--- config.mk ---
export PLATFORM = ihp-sg13g2
export DESIGN_NAME = reg_bus_mover
export DESIGN_NICKNAME = d
export VERILOG_FILES = /design/src/rtl/reg_bus_pkg.sv /design/src/rtl/onehot_decoder.sv /design/src/rtl/reg_bus_mover.sv
export SDC_FILE = /design/constraint.sdc
export NUM_CORES = 1
export LEC_CHECK = 0
export BUFFER_PORTS_ARGS = -buffer_cell sg13g2_buf_2
export CAP_MARGIN = 20
export CELL_PAD_IN_SITES_DETAIL_PLACEMENT = 0
export CELL_PAD_IN_SITES_GLOBAL_PLACEMENT = 2
export CORE_MARGIN = 20
export CORE_UTILIZATION = 25
export DETAILED_ROUTE_END_ITERATION = 6
export PLACE_DENSITY = 0.68
export SKIP_LAST_GASP = 1
export SYNTH_ARGS = -nofsm -noshare
export SYNTH_HDL_FRONTEND = slang
export SYNTH_SLANG_ARGS = --single-unit
--- constraint.sdc ---
create_clock -name clk -period 1.05 [get_ports clk]
set_input_delay 0.1575 -clock clk [delete_from_list [all_inputs] [get_ports clk]]
set_output_delay 0.1575 -clock clk [all_outputs]
set_load 0.01 [all_outputs]
--- src/rtl/reg_bus_pkg.sv ---
// rtl/reg_bus_pkg.sv - shared defaults, FSM states and request type for the register bus mover
package reg_bus_pkg;

    localparam int DATA_W_DEF   = 20;
    localparam int NUM_REGS_DEF = 8;
    localparam int IDX_W_DEF    = $clog2(NUM_REGS_DEF);

    typedef enum logic [1:0] {
        IDLE,
        READ,
        WRITE
    } state_t;

    typedef struct packed {
        logic                  imm;
        logic [IDX_W_DEF-1:0]  src;
        logic [IDX_W_DEF-1:0]  dst;
        logic [DATA_W_DEF-1:0] data;
    } req_t;

endpackage

--- src/rtl/onehot_decoder.sv ---
// rtl/onehot_decoder.sv - gated index to one-hot decoder; indices past NUM_OUT assert nothing
module onehot_decoder #(
    parameter int IDX_W   = 3,
    parameter int NUM_OUT = 8
) (
    input  logic               en,
    input  logic [IDX_W-1:0]   idx,
    output logic [NUM_OUT-1:0] onehot
);

    always_comb begin
        onehot = '0;
        for (int i = 0; i < NUM_OUT; i++) begin
            if (en && (int'(idx) == i)) begin
                onehot[i] = 1'b1;
            end
        end
    end

endmodule

--- src/rtl/reg_bus_mover.sv ---
// rtl/reg_bus_mover.sv - register bus master for moves and immediate loads; optional RANGE_CHECK_EN adds err
module reg_bus_mover
    import reg_bus_pkg::*;
#(
    parameter int DATA_W   = DATA_W_DEF,
    parameter int NUM_REGS = NUM_REGS_DEF,
    parameter int IDX_W    = $clog2(NUM_REGS)
) (
    input  logic                clk,
    input  logic                rst_n,
    input  logic                req_valid,
    output logic                req_ready,
    input  logic                req_imm,
    input  logic [IDX_W-1:0]    req_src,
    input  logic [IDX_W-1:0]    req_dst,
    input  logic [DATA_W-1:0]   req_data,
    input  logic [DATA_W-1:0]   bus_in,
    output logic [DATA_W-1:0]   bus_out,
    output logic                bus_oe,
    output logic [NUM_REGS-1:0] en_read,
    output logic [NUM_REGS-1:0] en_write,
    output logic                busy,
    output logic                done
`ifdef RANGE_CHECK_EN
    ,
    output logic                err
`endif
);

    state_t              state, state_d;
    logic [IDX_W-1:0]    dst_q, dst_d, wr_idx;
    logic [DATA_W-1:0]   hold, hold_d, bus_out_d;
    logic                rd_en, wr_en, bus_oe_d, done_d;
    logic                accept, reject;
    logic [NUM_REGS-1:0] rd_oh, wr_oh;

    assign accept = req_valid && (state == IDLE);

`ifdef RANGE_CHECK_EN
    assign reject = (int'(req_dst) >= NUM_REGS) ||
                    (!req_imm && (int'(req_src) >= NUM_REGS));

    always_ff @(posedge clk or negedge rst_n) begin
        if (!rst_n) err <= 1'b0;
        else        err <= accept && reject;
    end
`else
    assign reject = 1'b0;
`endif

    // Next-cycle outputs are decoded here and registered below, so enables
    // are already stable when the bank samples on the falling edge.
    always_comb begin
        state_d   = state;
        dst_d     = dst_q;
        hold_d    = hold;
        rd_en     = 1'b0;
        wr_en     = 1'b0;
        wr_idx    = dst_q;
        bus_out_d = '0;
        bus_oe_d  = 1'b0;
        done_d    = 1'b0;
        case (state)
            IDLE: begin
                if (accept && !reject) begin
                    dst_d = req_dst;
                    if (req_imm) begin
                        state_d   = WRITE;
                        hold_d    = req_data;
                        wr_en     = 1'b1;
                        wr_idx    = req_dst;
                        bus_out_d = req_data;
                        bus_oe_d  = 1'b1;
                    end else begin
                        state_d = READ;
                        rd_en   = 1'b1;
                    end
                end
            end
            READ: begin
                state_d   = WRITE;
                hold_d    = bus_in;
                wr_en     = 1'b1;
                bus_out_d = bus_in;
                bus_oe_d  = 1'b1;
            end
            WRITE: begin
                state_d = IDLE;
                done_d  = 1'b1;
            end
            default: state_d = IDLE;
        endcase
    end

    onehot_decoder #(.IDX_W(IDX_W), .NUM_OUT(NUM_REGS)) u_rd_dec (
        .en     (rd_en),
        .idx    (req_src),
        .onehot (rd_oh)
    );

    onehot_decoder #(.IDX_W(IDX_W), .NUM_OUT(NUM_REGS)) u_wr_dec (
        .en     (wr_en),
        .idx    (wr_idx),
        .onehot (wr_oh)
    );

    always_ff @(posedge clk or negedge rst_n) begin
        if (!rst_n) begin
            state     <= IDLE;
            dst_q     <= '0;
            hold      <= '0;
            req_ready <= 1'b1;
            busy      <= 1'b0;
            done      <= 1'b0;
            en_read   <= '0;
            en_write  <= '0;
            bus_oe    <= 1'b0;
            bus_out   <= '0;
        end else begin
            state     <= state_d;
            dst_q     <= dst_d;
            hold      <= hold_d;
            req_ready <= (state_d == IDLE);
            busy      <= (state_d != IDLE);
            done      <= done_d;
            en_read   <= rd_oh;
            en_write  <= wr_oh;
            bus_oe    <= bus_oe_d;
            bus_out   <= bus_out_d;
        end
    end

endmodule

==> impl_metrics.toml <==
[yosys]
synth_area_per_cell_um2 = 22.25
ys_top_cells_by_area = "dfrbpq_1 66%, a21o_1 7.8%, and2_1 6.1%"
synth_seq_cells = 44
syn_area_mm2 = 0.003248
netlist.area_leader.share_pct = 66.37
ys_warn_count = 1
synth.largest_area_cell = "dfrbpq_1"
yosysSeqAreaShare_pct = 66.37
syn-num-nets = 196
yosysUniqueCellTypes = 22
synth_cells = 146

[setup_path]
path_delay_family = "simple AND/OR/NAND/NOR gates"
crit_buf_inv = 1
worst_setup_path_start_kind = "flop"
critical_path_arrival_ns = 1.06
worstSetupPathType = "reg -> reg"
path_cells = "buf_1 -> nor2_2 -> nand4_1 -> a221oi_1"
crit_required_ns = 1.13
critical_path.max_stage_delay_ns = 0.21
endpoint_kind = "flop"
crit_slowest_cell = "nand4_1"
cp_max_fo = 7

[routing]
wl_per_cell_um = 28.33
wl_um = 7452
viasPerCell = 5.247
vias = 1380
ant_nets = 0
drt-initial-drc-count = 39
firstDrtPassIters = 4
drc = 0

[clock_tree]
ctsRootBufferMaster = "buf_4"
cts_hold_buf = 0
clkSinkCount = 44
cts_tree = "done"
clk_pin_slew_ns = 0.05
htreeDepth = 3
clock_latency_ns = 0.23
cts_resized = 0
cts_buffer_depth = 2
numCtsBuffers = 9

[sta]
fmax_ghz = 1.021
setup_tns_ns = 0
setup_viol = 0
worstMarginPinSlew_ns = 0.2377
worst_hold_slack_ns = 0.07202
clock_skew_ns = 0.004396
finalHoldViolations = 0
drv_fanout = 0
min_period_over_period_pct = 93.31
fin_crit_ns = 0.9798
slew_headroom_pct = 90.52
rsz0062_at_grt = "false"
final-max-slew-violation-count = 0

[global_route]
grt_usage_pct = 4.333
grt_pass1_vias = 1524
use_metal2_pct = 10.45
antenna_found_initial = 0
grt_max_degree = 9
grt_first_pass_wirelength_um = 10700
use_metal4_pct = 0
gr-total-overflow = 0
grt-busiest-layer = "Metal2"
grtUsagemetal3_pct = 7.246

[finish]
diodes = 0
drive_above_1_share_pct = 41.44
area_growth_pct = 33.02
final_area_mm2 = 0.004320
layout_commonest_cell = "buf_2"
final_cell_mix = "92 x buf_2, 44 x dfrbpq_1, 22 x and2_1"
fillCellCount = 833
final_nets = 311

[placement]
port_buffers = 89
gp_congestion = 0.5530
dpl-instance-area_mm2 = 0.004130
hpwlAfterDp_um = 6115

[floorplanning]
boundaryPins = 90
core_mm2 = 0.01247
die_y_um = 154.0
start_util_pct = 26.04
std_cell_rows = 29
die_w_um = 154.0
die_area_mm2 = 0.02371
taps = 0

[power_and_ir_drop]
pwr-share-clk_pct = 19.9
power_switching_mw = 0.6010
combPwrFrac_pct = 11.1
internal_power_mw = 2.943
cellPowerDensity_mw_per_mm2 = 820.5
ir_drop_v = 0.01085
switching_share_pct = 16.95
p_leak_nw = 525.9
power.share.sequential_pct = 69.0

[flow_run]
drv_cap = 0

[status]
status = "finished clean"

[worst_hold_path]
hp-class = "in -> reg"
[synthesized netlist by cell type (all sizes together)]
library cell	count
or2	2
or3	1
nor2	12
o21ai	4
a21o	20
nor2b	4
nand2b	3
mux2	3
and2	22
dfrbpq	44
buf	6
a221oi	8
nor3	2
or4	2
nand3b	1
nand4	4
inv	4
nand2	4
[stage by stage]
step,util (%),power (mW),std cells,setup WS [ns]
3_5_place_dp,33.12,2.873,246,0.05529
2_1_floorplan,-,2.660,146,0.1991
3_3_place_gp,33.12,2.870,246,0.02759
6_report,34.64,3.545,263,0.07020
5_1_grt,34.64,3.680,263,0.01132
4_1_cts,34.34,3.582,259,0.02702
[final timing paths]
path / from / endpoint / slack, ns / depth (start not counted)
setup reg to reg: state[0] / en_write[3] / 0.07 / 4
min in group asynchronous: rst_n / bus_out[5] / 0.18 / 1
hold / removal: req_src[0] / en_read[0] / 0.07 / 2
setup / recovery: state[0] / en_write[3] / 0.07 / 4
max in group asynchronous: rst_n / bus_out[14] / 0.57 / 2
hold reg to reg: dst_q[2] / dst_q[2] / 0.34 / 1
[power by group through the flow]
stage / sequential (mW) / clock, mW / combinational, mW
after global placement: 2.47 / 0 / 0.398
after detailed placement: 2.47 / 0 / 0.399
after floorplan: 2.50 / 0 / 0.164
final: 2.44 / 0.706 / 0.394
after global routing: 2.45 / 0.794 / 0.436
after CTS: 2.44 / 0.736 / 0.401
[worst register-to-register path, delay by kind of cell, from the launching register on]
kind / cells / stage delay (ns)
buffers and inverters: 1 / 0.14
AO/OA/AOI/OAI: 1 / 0.18
AND/OR/NAND/NOR: 2 / 0.34
flip-flops: 1 / 0.19
[timing repair]
action	CTS	global route
hold endpoints to repair	0	0
setup endpoints to repair	0	3
setup buffers	0	4
[routing by layer]
metal	vias up	wire, um
Metal5	-	0
Metal4	0	32
Metal3	8	3449
Metal2	596	3970
Metal1	776	-
[kinds of logic after synthesis]
logic type	count (synthesis)	share of synthesized area, %
and+or+nand+nor	57	16.20
DFF	44	66.37
AOI/OAI and AO/OA	32	12.51
buffers and inverters	10	3.240
muxes	3	1.676
[flip-flops by register name (all words and copies together) (netlist names)]
register and cells:
bus_out 20, en_write 8, req_ready 1, busy 1, dst_q 3, done 1, en_read 8, state 2
[cell type report]
type	count	area, um2	area share (%)
multi-input cells	92	987.0	22.85
repair buffers	110	1003	23.23
flip-flops and latches	44	2156	49.90
clock buffers	9	130.6	3.024
inverters	4	21.77	0.5040
clock inverters	4	21.77	0.5040
No activity file was read; power rests on OpenSTA's default activity.
